==> src/rtl/struct_types.sv <==
// Shared types and constants for the binary32 summator.
package struct_types;

   typedef struct packed {
      logic        sign;
      logic [7:0]  exp;
      logic [22:0] mant;
   } float_point_num;

   typedef struct packed {
      logic valid;
      logic nan;
      logic inf;
      logic zero;
      logic inexact;
   } fp_status_t;

   localparam logic [31:0] QNAN    = 32'h7FC0_0000;
   localparam logic [7:0]  EXP_MAX = 8'hFF;
   localparam logic [7:0]  BIAS    = 8'd127;

endpackage

==> src/rtl/fp_lzc.sv <==
// 27-bit leading-zero counter; an all-zero input reports 27.
module fp_lzc (
   input  logic [26:0] data_i,
   output logic [4:0]  cnt_o
);

   // Highest set bit wins because later iterations overwrite earlier ones.
   always_comb begin
      cnt_o = 5'd27;
      for (int i = 0; i < 27; i++) begin
         cnt_o = data_i[i] ? 5'(26 - i) : cnt_o;
      end
   end

endmodule

==> src/rtl/comb_fp_summator.sv <==
// IEEE-754 binary32 adder, round-to-nearest-even: combinational datapath, one output register stage.
module comb_fp_summator
   import struct_types::*;
(
   input  logic        clk_i,
   input  logic        rst_i,
   input  logic [31:0] a_i,
   input  logic [31:0] b_i,
   input  logic        vld_i,
   output logic [31:0] answer_o,
   output logic [4:0]  answer_status_o
);

   float_point_num fa_s, fb_s, big_s, sml_s;
   logic [7:0]  big_exp_s, sml_exp_s, exp_diff_s, lshift_s;
   logic [26:0] big_man_s, sml_man_s, aligned_s, diff_s, norm_s;
   logic [53:0] shifted_s;
   logic [27:0] sum_s;
   logic [24:0] rounded_s;
   logic [23:0] fin_man_s;
   logic [8:0]  norm_exp_s, fin_exp_s;
   logic [7:0]  exp_field_s;
   logic [4:0]  lzc_s;
   logic        eff_sub_s, res_sign_s, round_up_s;
   logic        nan_a_s, nan_b_s, inf_a_s, inf_b_s;
   logic [31:0] res_s, ans_d, ans_q;
   fp_status_t  flags_s, st_d, st_q;

   fp_lzc u_lzc (
      .data_i (diff_s),
      .cnt_o  (lzc_s)
   );

   // Unpack, align, add/subtract, normalize and round.
   always_comb begin
      fa_s  = a_i;
      fb_s  = b_i;
      big_s = (fa_s[30:0] >= fb_s[30:0]) ? fa_s : fb_s;
      sml_s = (fa_s[30:0] >= fb_s[30:0]) ? fb_s : fa_s;
      // Denormals use exponent 1 with a clear hidden bit.
      big_exp_s  = (big_s.exp == 8'h00) ? 8'h01 : big_s.exp;
      sml_exp_s  = (sml_s.exp == 8'h00) ? 8'h01 : sml_s.exp;
      big_man_s  = {big_s.exp != 8'h00, big_s.mant, 3'b000};
      sml_man_s  = {sml_s.exp != 8'h00, sml_s.mant, 3'b000};
      exp_diff_s = big_exp_s - sml_exp_s;
      shifted_s  = {sml_man_s, 27'h0} >> exp_diff_s;
      if (exp_diff_s >= 8'd27) begin
         aligned_s = {26'h0, |sml_man_s};
      end else begin
         aligned_s = {shifted_s[53:28], shifted_s[27] | (|shifted_s[26:0])};
      end

      eff_sub_s  = big_s.sign ^ sml_s.sign;
      sum_s      = {1'b0, big_man_s} + {1'b0, aligned_s};
      diff_s     = big_man_s - aligned_s;
      res_sign_s = big_s.sign;
      lshift_s   = 8'h00;
      if (!eff_sub_s) begin
         if (sum_s[27]) begin
            norm_s     = {sum_s[27:2], sum_s[1] | sum_s[0]};
            norm_exp_s = {1'b0, big_exp_s} + 9'd1;
         end else begin
            norm_s     = sum_s[26:0];
            norm_exp_s = {1'b0, big_exp_s};
         end
      end else begin
         // Left shift is capped so the exponent stops at 1 (gradual underflow).
         lshift_s   = ({3'b000, lzc_s} < (big_exp_s - 8'd1)) ? {3'b000, lzc_s} : (big_exp_s - 8'd1);
         norm_s     = diff_s << lshift_s;
         norm_exp_s = {1'b0, big_exp_s} - {1'b0, lshift_s};
         res_sign_s = (diff_s == 27'h0) ? 1'b0 : big_s.sign;
      end

      round_up_s = norm_s[2] & (norm_s[1] | norm_s[0] | norm_s[3]);
      rounded_s  = {1'b0, norm_s[26:3]} + {24'h0, round_up_s};
      if (rounded_s[24]) begin
         fin_man_s = rounded_s[24:1];
         fin_exp_s = norm_exp_s + 9'd1;
      end else begin
         fin_man_s = rounded_s[23:0];
         fin_exp_s = norm_exp_s;
      end
      exp_field_s = fin_man_s[23] ? fin_exp_s[7:0] : 8'h00;
   end

   // Special-operand and overflow handling over the finite result.
   always_comb begin
      nan_a_s = (fa_s.exp == EXP_MAX) && (fa_s.mant != 23'h0);
      nan_b_s = (fb_s.exp == EXP_MAX) && (fb_s.mant != 23'h0);
      inf_a_s = (fa_s.exp == EXP_MAX) && (fa_s.mant == 23'h0);
      inf_b_s = (fb_s.exp == EXP_MAX) && (fb_s.mant == 23'h0);
      flags_s = 5'b0_0000;
      flags_s.valid = 1'b1;
      if (nan_a_s || nan_b_s || (inf_a_s && inf_b_s && (fa_s.sign != fb_s.sign))) begin
         res_s       = QNAN;
         flags_s.nan = 1'b1;
      end else if (inf_a_s || inf_b_s) begin
         res_s       = inf_a_s ? a_i : b_i;
         flags_s.inf = 1'b1;
      end else if (fin_exp_s >= 9'd255) begin
         res_s           = {res_sign_s, EXP_MAX, 23'h0};
         flags_s.inf     = 1'b1;
         flags_s.inexact = 1'b1;
      end else begin
         res_s           = {res_sign_s, exp_field_s, fin_man_s[22:0]};
         flags_s.zero    = (fin_man_s == 24'h0);
         flags_s.inexact = |norm_s[2:0];
      end
   end

   // Load a new result on valid; otherwise hold value and flags, drop valid.
   always_comb begin
      if (vld_i) begin
         ans_d = res_s;
         st_d  = flags_s;
      end else begin
         ans_d       = ans_q;
         st_d        = st_q;
         st_d.valid  = 1'b0;
      end
   end

   // Output register stage with synchronous reset.
   always_ff @(posedge clk_i) begin
      if (rst_i) begin
         ans_q <= 32'h0;
         st_q  <= 5'b0_0000;
      end else begin
         ans_q <= ans_d;
         st_q  <= st_d;
      end
   end

   assign answer_o        = ans_q;
   assign answer_status_o = st_q;

endmodule

==> config.mk <==
export PLATFORM = asap7
export DESIGN_NAME = comb_fp_summator
export DESIGN_NICKNAME = d
export VERILOG_FILES = /design/src/rtl/struct_types.sv /design/src/rtl/fp_lzc.sv /design/src/rtl/comb_fp_summator.sv
export SDC_FILE = /design/constraint.sdc
export NUM_CORES = 1
export LEC_CHECK = 0
export BUFFER_PORTS_ARGS = -buffer_cell BUFx3_ASAP7_75t_R
export CORE_MARGIN = 1.5
export CORE_UTILIZATION = 34
export CORNER = BC
export DETAILED_ROUTE_END_ITERATION = 6
export PLACE_DENSITY = 0.54
export SETUP_SLACK_MARGIN = 10.0
export SLEW_MARGIN = 25
export SYNTH_ARGS = -nofsm -noshare
export SYNTH_HDL_FRONTEND = slang
export SYNTH_SLANG_ARGS = --single-unit
==> constraint.sdc <==
# times in ps, capacitances in fF
create_clock -name clk_i -period 1510 [get_ports clk_i]
set_input_delay 0 -clock clk_i [delete_from_list [all_inputs] [get_ports clk_i]]
set_output_delay 0 -clock clk_i [all_outputs]
set_load 1 [all_outputs]
== Word-level counts from Yosys, hierarchy flattened ==
Index checks and enable logic that the tools add are counted.

* Flip-flop bits (word level): 37
* Logic and storage cells: 105
* Output and inout port bits: 37

* Reductions and logical operators: 22
* Eq/ne operators: 3
* Order comparisons: 4
* Shift operators: 2
* Add/subtract/negate cells: 8
* Muxes and demuxes: 54
* Bitwise logic cells: 6

{| class="wikitable"
|+ Operators by type and width
! operator !! count
|-
| 32-bit 2-to-1 mux || 5
|-
| 5-bit 2-to-1 mux || 27
|-
| 27-bit 2-to-1 mux || 3
|-
| 54-bit by 8-bit right shift with 54-bit output || 1
|-
| 23-bit logical NOT || 2
|-
| 23-bit nonzero test || 2
|-
| 8-bit 2-to-1 mux || 4
|-
| 31-bit greater-or-equal comparator || 1
|-
| 31-bit 2-to-1 mux || 1
|-
| 27-bit by 27-bit adder with 28-bit output || 1
|-
| 27-bit logical NOT || 1
|-
| 9-bit 2-to-1 mux || 3
|-
| 27-bit OR reduction || 1
|-
| 27-bit by 8-bit left shift with 27-bit output || 1
|-
| 27-bit subtractor || 1
|-
| 24-bit by 1-bit adder with 25-bit output || 1
|-
| 24-bit logical NOT || 1
|-
| 24-bit 2-to-1 mux || 1
|-
| 24-bit OR reduction || 1
|-
| 8-bit equality test, second input constant || 2
|-
| 8-bit logical NOT || 2
|-
| 8-bit nonzero test || 2
|-
| 8-bit by 1-bit adder with 9-bit output, second input constant || 1
|-
| 9-bit by 1-bit adder with 9-bit output, second input constant || 1
|-
| other kinds (16) || 33
|}

== Longest topological paths before layout ==
Gate-level depths: netlist of run 1.

* Depth after elaboration: 51
* Depth in mapped cells: 65

== Modules after synthesis ==
Synthesis of run 1 repeated with hierarchy kept, for this count alone.

* Cell total of the unflattened synthesis: 2,304
* Area, all modules: 252.059 um^2

{| class="wikitable"
|+ Modules (own cells, without submodules)
! module !! instances !! area each (um^2) !! cells an instance
|-
| comb_fp_summator || 1 || 246.956 || 2,247
|-
| fp_lzc || 1 || 5.103 || 57
|}

== Worst setup path before layout of run 1 ==
No wires, ideal clock.

* Path kind: input to register
* Start point: in b_i[29]
* End point: reg ans_q[10] (netlist: answer_o[10])
* Data arrival time: 1,278.6 ps
* Library setup time: 9.2 ps
* Required time: 1,500.8 ps
* Slack: 222.2 ps
* Cell stages on the path: 65
* Path through: BUFx2 XNOR2x2 AND4x1 AND3x2 OA211x2 OR3x1 AO21x1 BUFx6f AOI21x1 OA21x2 BUFx3 XNOR2x2 BUFx3 BUFx3 AOI221x1 OA21x2 OR2x2 AO32x1 (+29 left out) MAJx2 AND3x1 OR2x2 BUFx2 NAND2x1 OA211x2 AO31x2 AO31x2 AND4x1 AND4x1 AND5x1 XOR2x2 AND5x1 OA21x2 NOR2x2 BUFx6f BUFx6f AO32x1

* Longest elaborated chain between the ends: 50
* Elaborated cells between the ends (all ways): 76
* Classes of those cells: add/sub: 8; order compare: 4; eq/ne: 1; shift: 2; mux: 42; bitwise: 6; reduce/logical: 13

{| class="wikitable"
|+ Ends and longest elaborated chain
! item !! RTL line !! source
|-
| from (decl) || comb_fp_summator.sv:8 || <nowiki>input logic [31:0] b_i,</nowiki>
|-
| 31-bit greater-or-equal comparator || comb_fp_summator.sv:38, comb_fp_summator.sv:39 ||
|-
| 32-bit 2-to-1 mux, on equally long branches || comb_fp_summator.sv:38, comb_fp_summator.sv:39 ||
|-
| 8-bit logical NOT, on equally long branches || comb_fp_summator.sv:41, comb_fp_summator.sv:42 ||
|-
| 8-bit 2-to-1 mux, on equally long branches || comb_fp_summator.sv:41, comb_fp_summator.sv:42 ||
|-
| 8-bit subtractor || comb_fp_summator.sv:45 || <nowiki>exp_diff_s = big_exp_s - sml_exp_s;</nowiki>
|-
| 54-bit by 8-bit right shift with 54-bit output || comb_fp_summator.sv:46 || <nowiki>shifted_s = {sml_man_s, 27'h0} >> exp_diff_s;</nowiki>
|-
| 27-bit OR reduction || comb_fp_summator.sv:50 || <nowiki>aligned_s = {shifted_s[53:28], shifted_s[27] | (|shifted_s[26:0])};</nowiki>
|-
| 1-bit bitwise OR || comb_fp_summator.sv:50 ||
|-
| (+33 left out) || -- ||
|-
| 1-bit bitwise OR (2 in a row) || comb_fp_summator.sv:74 || <nowiki>round_up_s = norm_s[2] & (norm_s[1] | norm_s[0] | norm_s[3]);</nowiki>
|-
| 1-bit bitwise AND || comb_fp_summator.sv:74 ||
|-
| 24-bit by 1-bit adder with 25-bit output || comb_fp_summator.sv:75 || <nowiki>rounded_s = {1'b0, norm_s[26:3]} + {24'h0, round_up_s};</nowiki>
|-
| 9-bit 2-to-1 mux || comb_fp_summator.sv:76 || <nowiki>if (rounded_s[24]) begin</nowiki>
|-
| 9-bit by 8-bit greater-or-equal comparator with 1-bit output || comb_fp_summator.sv:100 || <nowiki>end else if (fin_exp_s >= 9'd255) begin</nowiki>
|-
| 31-bit 2-to-1 mux || comb_fp_summator.sv:100 ||
|-
| 32-bit 2-to-1 mux || comb_fp_summator.sv:97 || <nowiki>end else if (inf_a_s || inf_b_s) begin</nowiki>
|-
| 32-bit 2-to-1 mux (*) || comb_fp_summator.sv:94 || <nowiki>if (nan_a_s || nan_b_s || (inf_a_s && inf_b_s && (fa_s.sign != fb_s.sign))) begin</nowiki>
|-
| to (signal assigned) || comb_fp_summator.sv:129 || <nowiki>ans_q <= ans_d;</nowiki>
|-
| to (decl) || comb_fp_summator.sv:26 || <nowiki>logic [31:0] res_s, ans_d, ans_q;</nowiki>
|}

Every way passes the cells marked *; elsewhere a longest branch is shown, timed or not.
A chain may end at the register's enable or synchronous reset.

== Worst setup path in the final report of run 1 ==
* Start point: in a_i[27]
* End point: reg ans_q[3] (netlist: answer_o[3])

* Longest elaborated chain between the ends: 50
* Elaborated cells between the ends (all ways): 77
* Classes of those cells: add/sub: 8; order compare: 4; eq/ne: 1; shift: 2; mux: 43; bitwise: 6; reduce/logical: 13

{| class="wikitable"
|+ Ends and longest elaborated chain
! item !! RTL line !! source
|-
| from (decl) || comb_fp_summator.sv:7 || <nowiki>input logic [31:0] a_i,</nowiki>
|-
| 31-bit greater-or-equal comparator || comb_fp_summator.sv:38, comb_fp_summator.sv:39 ||
|-
| 32-bit 2-to-1 mux, on equally long branches || comb_fp_summator.sv:38, comb_fp_summator.sv:39 ||
|-
| 8-bit logical NOT, on equally long branches || comb_fp_summator.sv:41, comb_fp_summator.sv:42 ||
|-
| 8-bit 2-to-1 mux, on equally long branches || comb_fp_summator.sv:41, comb_fp_summator.sv:42 ||
|-
| 8-bit subtractor || comb_fp_summator.sv:45 ||
|-
| 54-bit by 8-bit right shift with 54-bit output || comb_fp_summator.sv:46 ||
|-
| 27-bit OR reduction || comb_fp_summator.sv:50 ||
|-
| 1-bit bitwise OR || comb_fp_summator.sv:50 ||
|-
| (+33 left out) || -- ||
|-
| 1-bit bitwise OR (2 in a row) || comb_fp_summator.sv:74 ||
|-
| 1-bit bitwise AND || comb_fp_summator.sv:74 ||
|-
| 24-bit by 1-bit adder with 25-bit output || comb_fp_summator.sv:75 ||
|-
| 9-bit 2-to-1 mux || comb_fp_summator.sv:76 ||
|-
| 9-bit by 8-bit greater-or-equal comparator with 1-bit output || comb_fp_summator.sv:100 ||
|-
| 31-bit 2-to-1 mux || comb_fp_summator.sv:100 ||
|-
| 32-bit 2-to-1 mux || comb_fp_summator.sv:97 ||
|-
| 32-bit 2-to-1 mux (*) || comb_fp_summator.sv:94 ||
|}

Marks and branches as above.

==> results.yml, run 1 <==
yosys:
  synthesis.area_um2: 212
  yosysTopAreaCell: "AO21x1"
  syn_avg_cell_area_um2: 0.112
  syn_inst: 1898
  synth.top_cells.by_area: "AO21x1 (7.0%), OA211x2 (6.8%), XNOR2x2 (6.7%), AND2x2 (5.5%), DFFHQNx1 (5.1%)"
  yosysSeqAreaShare_pct: 5.08
  ys_ff_latch: 37
  async_reset_ff_share_pct: 0
  ys.flop_type: "DFFHQNx1"
  syn_nets: 1982
  yosys.area.top_type_share_pct: 6.97
  ys_warn_count: 1
  ys_types: 53
placed_design:
  globalplace.congestion: 0.606
  io_buffers: 103
  hpwl_mm: 5.46
clock_network:
  clock-root-buffer: "BUFx8"
  cts_resized: 0
  cts_made_buffers: 5
  cts_tree: "done"
  cts_setup_buffers: 0
  cts.htree.levels: 2
  insertion_delay_ps: 37
  clockBufferDepth: 2
  cts.sinks: 37
  clk_pin_slew_worst_paths_ps: 13
setup_path:
  crit_arrival_ps: 1441
  cp_slowest_cell: "NAND2x2"
  end_kind: "flip-flop"
  slowest_delay_ps: 42
  crit_required_ps: 1545
  cpMostUsedCell: "FAx1"
  start_kind: "primary input"
  critPathTopFamily: "simple AND/OR/NAND/NOR gates"
  critical_path_class: "in -> reg"
  path_max_fanout: 46
  worst-path-buf-inv: 11
grt:
  overflow: 0
  grt_max_degree: 56
  grt_pass1_vias: 16585
  grt_most_used_layer: "M2"
  grt_use_m2_pct: 21.8
  track_usage_pct: 9.46
  grt_pass1_wl_mm: 9.59
  m3_usage_pct: 20.6
  grtUsagem4_pct: 1.86
timing:
  hold_violations: 0
  finClkSkew_ps: 0
  rsz0062_at_grt: "false"
  drv_slew: 0
  fin_setup_tns_ps: 0
  layout_min_cycle_time_ps: 1406
  finalCritPeriodShare_pct: 93.1
  tightest_slew_ps: 145
  setup-violations-final: 0
  max_freq_ghz: 0.711
  maxSlewHeadroom_pct: 54.5
finish:
  num_antenna_cells: 0
  drive_above_1_share_pct: 42.5
  areaGrowthSynthToFinish_pct: 3.27
  postLayoutCoreUtil_pct: 35.4
  nets: 1988
  layout.cells.most_common: "AO21x1"
  layout_common_cells: "AO21x1 (168), INVx1 (158), AND2x2 (134), OA211x2 (123), BUFx3 (117)"
floorplanning:
  floorplan.initialDensity_pct: 34.2
  io_pins: 104
  fp.dieW_um: 28.0
  die-area_um2: 783
  die_y_um: 28.0
  rows: 92
  core_um2: 620
pwr:
  power_switching_uw: 390
  powerDensity_nw_per_um2: 3580
  pwr-share-comb_pct: 88.6
  power.leakage_uw: 0.148
  share_seq_of_total_power_pct: 6.3
  p_sw_share_pct: 49.7
  vdd_ir_drop_max_v: 0.000793
  pwr-share-clk_pct: 5.1
  p_int_uw: 395
route:
  num_vias: 19185
  first_pass_iters: 4
  avgViaCountPerCell: 9.18
  routed_wl_mm: 6.52
  dr.first_iter.drc_count: 551
  drc: 0
  ant_nets: 0
  wl_per_cell_um: 3.12
status:
  status: "finished, final reports clean"
worst_hold_path:
  hold_path.class: "in -> reg"
run:
  drv_cap: 0
[layer usage]
metal  up-vias  wire length, um
M1        7077                -
M2       10819             2480
M3        1186             3360
M4         103              571
M5           0              109
M6           0                0
M7           -                0
[cell families after synthesis]
| family | after synthesis | synth area share, % |
|---|---|---|
| buffers and inverters | 285 | 8.33 |
| XOR/XNOR | 129 | 9.80 |
| AO/OA/AOI/OAI | 699 | 41.2 |
| adder cells (fa/ha/maj) | 63 | 4.48 |
| AND/OR/NAND/NOR | 685 | 31.1 |
| flip-flops | 37 | 5.08 |
[timing repair]
action	in CTS	in global routing
endpoints found under the setup margin	0	0
hold buffers	6	0
endpoints found under the hold margin	13	0
[synthesized netlist by cell type, types with 51 or more instances]
cell type / count
OR4x1: 55
OR3x1: 79
NAND2x1: 92
AND3x1: 112
XNOR2x2: 88
AO21x1: 169
AND2x2: 134
BUFx2: 81
OR2x2: 51
OA211x2: 123
INVx1: 158
OA21x2: 96
[sequential cells by signal, indices dropped and copies added (netlist names)]
name	count
answer_status_o	5
answer_o	32
[tightest hold or removal path: stages]
cell and delay [ps]:
BUFx3 11, AO32x1 14, AO22x1 13, AND2x2 13
[power groups by stage]
| stage | clock [uW] | sequential [uW] | combinational (uW) |
|---|---|---|---|
| 6_report | 39.8 | 49.6 | 696 |
| 3_3_place_gp | 0 | 50.9 | 689 |
| 4_1_cts | 40.4 | 49.7 | 691 |
| 5_1_grt | 41.4 | 49.9 | 718 |
| 2_1_floorplan | 0 | 50.7 | 605 |
| 3_5_place_dp | 0 | 50.9 | 690 |
[area by class of cell]
cell class / instances / area (um^2)
clock inverters: 2 / 0.175
repair buffers: 123 / 10.7
fillers: 3074 / 401
clock buffers: 6 / 1.31
flip-flops and latches: 37 / 10.8
inverters: 161 / 7.09
multi-input cells: 1576 / 184
well taps: 184 / 5.37
[worst paths after layout]
check                                  start      endpoint  slack (ps)  depth (start not counted)
worst max-delay path                 a_i[27]   answer_o[3]         104                         61
worst min-delay path                 a_i[31]  answer_o[31]           3                          4
worst max register to register  answer_o[31]  answer_o[31]        1428                          3
worst min register to register  answer_o[26]  answer_o[26]          42                          1
[stage by stage]
| step | instances | worst slack (ps) | hold WS (ps) | cell area [um^2] | total power [uW] |
|---|---|---|---|---|---|
| after floorplan | 1898 | 222 | 2.96 | 212 | 656 |
| after detailed placement | 2075 | 85.4 | 18.4 | 217 | 741 |
| after CTS | 2089 | 131 | 1.45 | 219 | 781 |
| final | 2089 | 104 | 2.52 | 219 | 786 |
| after global routing | 2089 | 57.0 | 2.00 | 219 | 810 |
| after global placement | 2075 | 93.7 | 18.2 | 217 | 739 |
Note: power is estimated with default switching activity, not from simulation.
==> run 2, diff against run 1 <==
PLACE_DENSITY = default   (was 0.54)
==> results.yml, run 2 (synthesis gave the netlist of run 1 again) <==
setup_path:
  r2r-start: "answer_o[31]"
  crit_arrival_ps: 1449
  critical_path_class: "in -> reg"
  cpMostUsedCell: "BUFx3"
  cp-startpoint: "a_i[27]"
  critPathTopFamily: "simple AND/OR/NAND/NOR gates"
  crit_required_ps: 1543
  worst-path-buf-inv: 6
  start_kind: "primary input"
  path_max_fanout: 43
  end_kind: "flip-flop"
  reg2reg_depth: 3
  cp_slowest_cell: "BUFx3"
  crit_cells: 48
  slowest_delay_ps: 44
route:
  num_vias: 19171
  wl_per_cell_um: 3.00
  ant_nets: 0
  drc: 0
  dr.first_iter.drc_count: 407
  first_pass_iters: 4
  wl_m2_mm: 2.36
  wl_m4_um: 654
  routed_wl_mm: 6.27
  wl_m3_mm: 3.13
  avgViaCountPerCell: 9.19
floorplanning:
  fp.dieW_um: 28.0
  io_pins: 104
  rows: 92
  core_um2: 620
  floorplan.initialDensity_pct: 34.2
  die-area_um2: 783
  die_y_um: 28.0
grt:
  track_usage_pct: 9.07
  grt_pass1_vias: 16405
  grt_pass1_wl_mm: 9.34
  overflow: 0
  grt_max_degree: 57
timing:
  maxSlewHeadroom_pct: 60.0
  setup-violations-final: 0
  tightest_slew_ps: 128
  max_freq_ghz: 0.706
  drv_slew: 0
  finalCritPeriodShare_pct: 93.8
  rsz0062_at_grt: "false"
  fin_setup_tns_ps: 0
  finClkSkew_ps: 0
  layout_min_cycle_time_ps: 1416
  hold_violations: 0
worst_hold_path:
  worstHoldStart: "vld_i"
  hold_path.class: "in -> reg"
  hold_depth: 3
finish:
  multi_input_area_um2: 184
  layout.area.seq_um2: 10.8
  layout.cells.most_common: "AO21x1"
  areaGrowthSynthToFinish_pct: 3.04
  layout_common_cells: "AO21x1 (168), INVx1 (158), AND2x2 (134), OA211x2 (123), BUFx3 (117)"
  fillCellCount: 3068
  final_area_um2: 219
  nets: 1987
  num_antenna_cells: 0
  largest_reg_flops: 32
  drive_above_1_share_pct: 42.4
clock_network:
  clk_pin_slew_worst_paths_ps: 11
  insertion_delay_ps: 36
  clock-root-buffer: "BUFx8"
  cts.sinks: 37
  cts.htree.levels: 2
  clockBufferDepth: 2
  cts_tree: "done"
  cts_setup_buffers: 0
  postCtsHoldBufs: 5
  cts_resized: 0
  cts_made_buffers: 5
placed_design:
  post_dp_cell_area_um2: 217
  io_buffers: 103
  globalplace.congestion: 0.628
  hpwl_mm: 5.27
status:
  status: "finished, final reports clean"
run:
  drv_cap: 0
pwr:
  vdd_ir_drop_max_v: 0.000925
  powerDensity_nw_per_um2: 3520
  power.leakage_uw: 0.147
==> run 2: cell types whose count changed in the layout (fill, tap and decap cells not counted) <==
cell / previous run / this run
INVx5: 1 / 0
BUFx4f: 0 / 1
BUFx24: 1 / 0
INVx3: 1 / 0
==> run 2: power breakdown <==
part	internal, uW	switching (uW)
registers	47.7	2.07
clock network	17.4	12.5
logic	323	366
==> run 2: worst paths after layout <==
check / to / slack [ps]
setup / recovery: answer_o[6] / 94
setup reg to reg: answer_o[31] / 1428
hold / removal: answer_o[23] / 1
hold reg to reg: answer_o[25] / 42
==> run 2: final cells by class <==
| class | instances | share of cell area, % |
|---|---|---|
| inverters | 161 | 3.24 |
| clock buffers | 7 | 0.487 |
| well taps | 184 | 2.45 |
| flip-flops and latches | 37 | 4.93 |
| repair buffers | 122 | 4.85 |
| multi-input cells | 1576 | 84.0 |
==> run 2: per-stage QoR <==
step | utilization [%] | setup WS (ps) | power [uW] | hold slack (ps) | cells
final | 35.3 | 94.2 | 769 | 1.08 | 2087
after global routing | 35.3 | 48.4 | 792 | 1.39 | 2087
after CTS | 35.3 | 110 | 762 | 0.778 | 2087
after detailed placement | 35.1 | 66.4 | 732 | 18.1 | 2075
after global placement | 35.1 | 78.6 | 730 | 18.2 | 2075
after floorplan | - | 222 | 656 | 2.96 | 1898
==> run 2: worst register-to-register path, stage by stage (launching register included) <==
cell and delay (ps):
DFFHQNx1 35, INVx1 9, AO22x1 17, AND2x2 15
==> run 2: per-layer routing <==
layer  vias up  share of wire [%]  global-route usage, %
M7           -                  0                      0
M6           0                  0                      0
M5           0                2.0                   1.20
M4         114                 10                   1.46
M3        1368                 50                   19.1
M2       10613                 38                   21.8
M1        7076                  -                      -
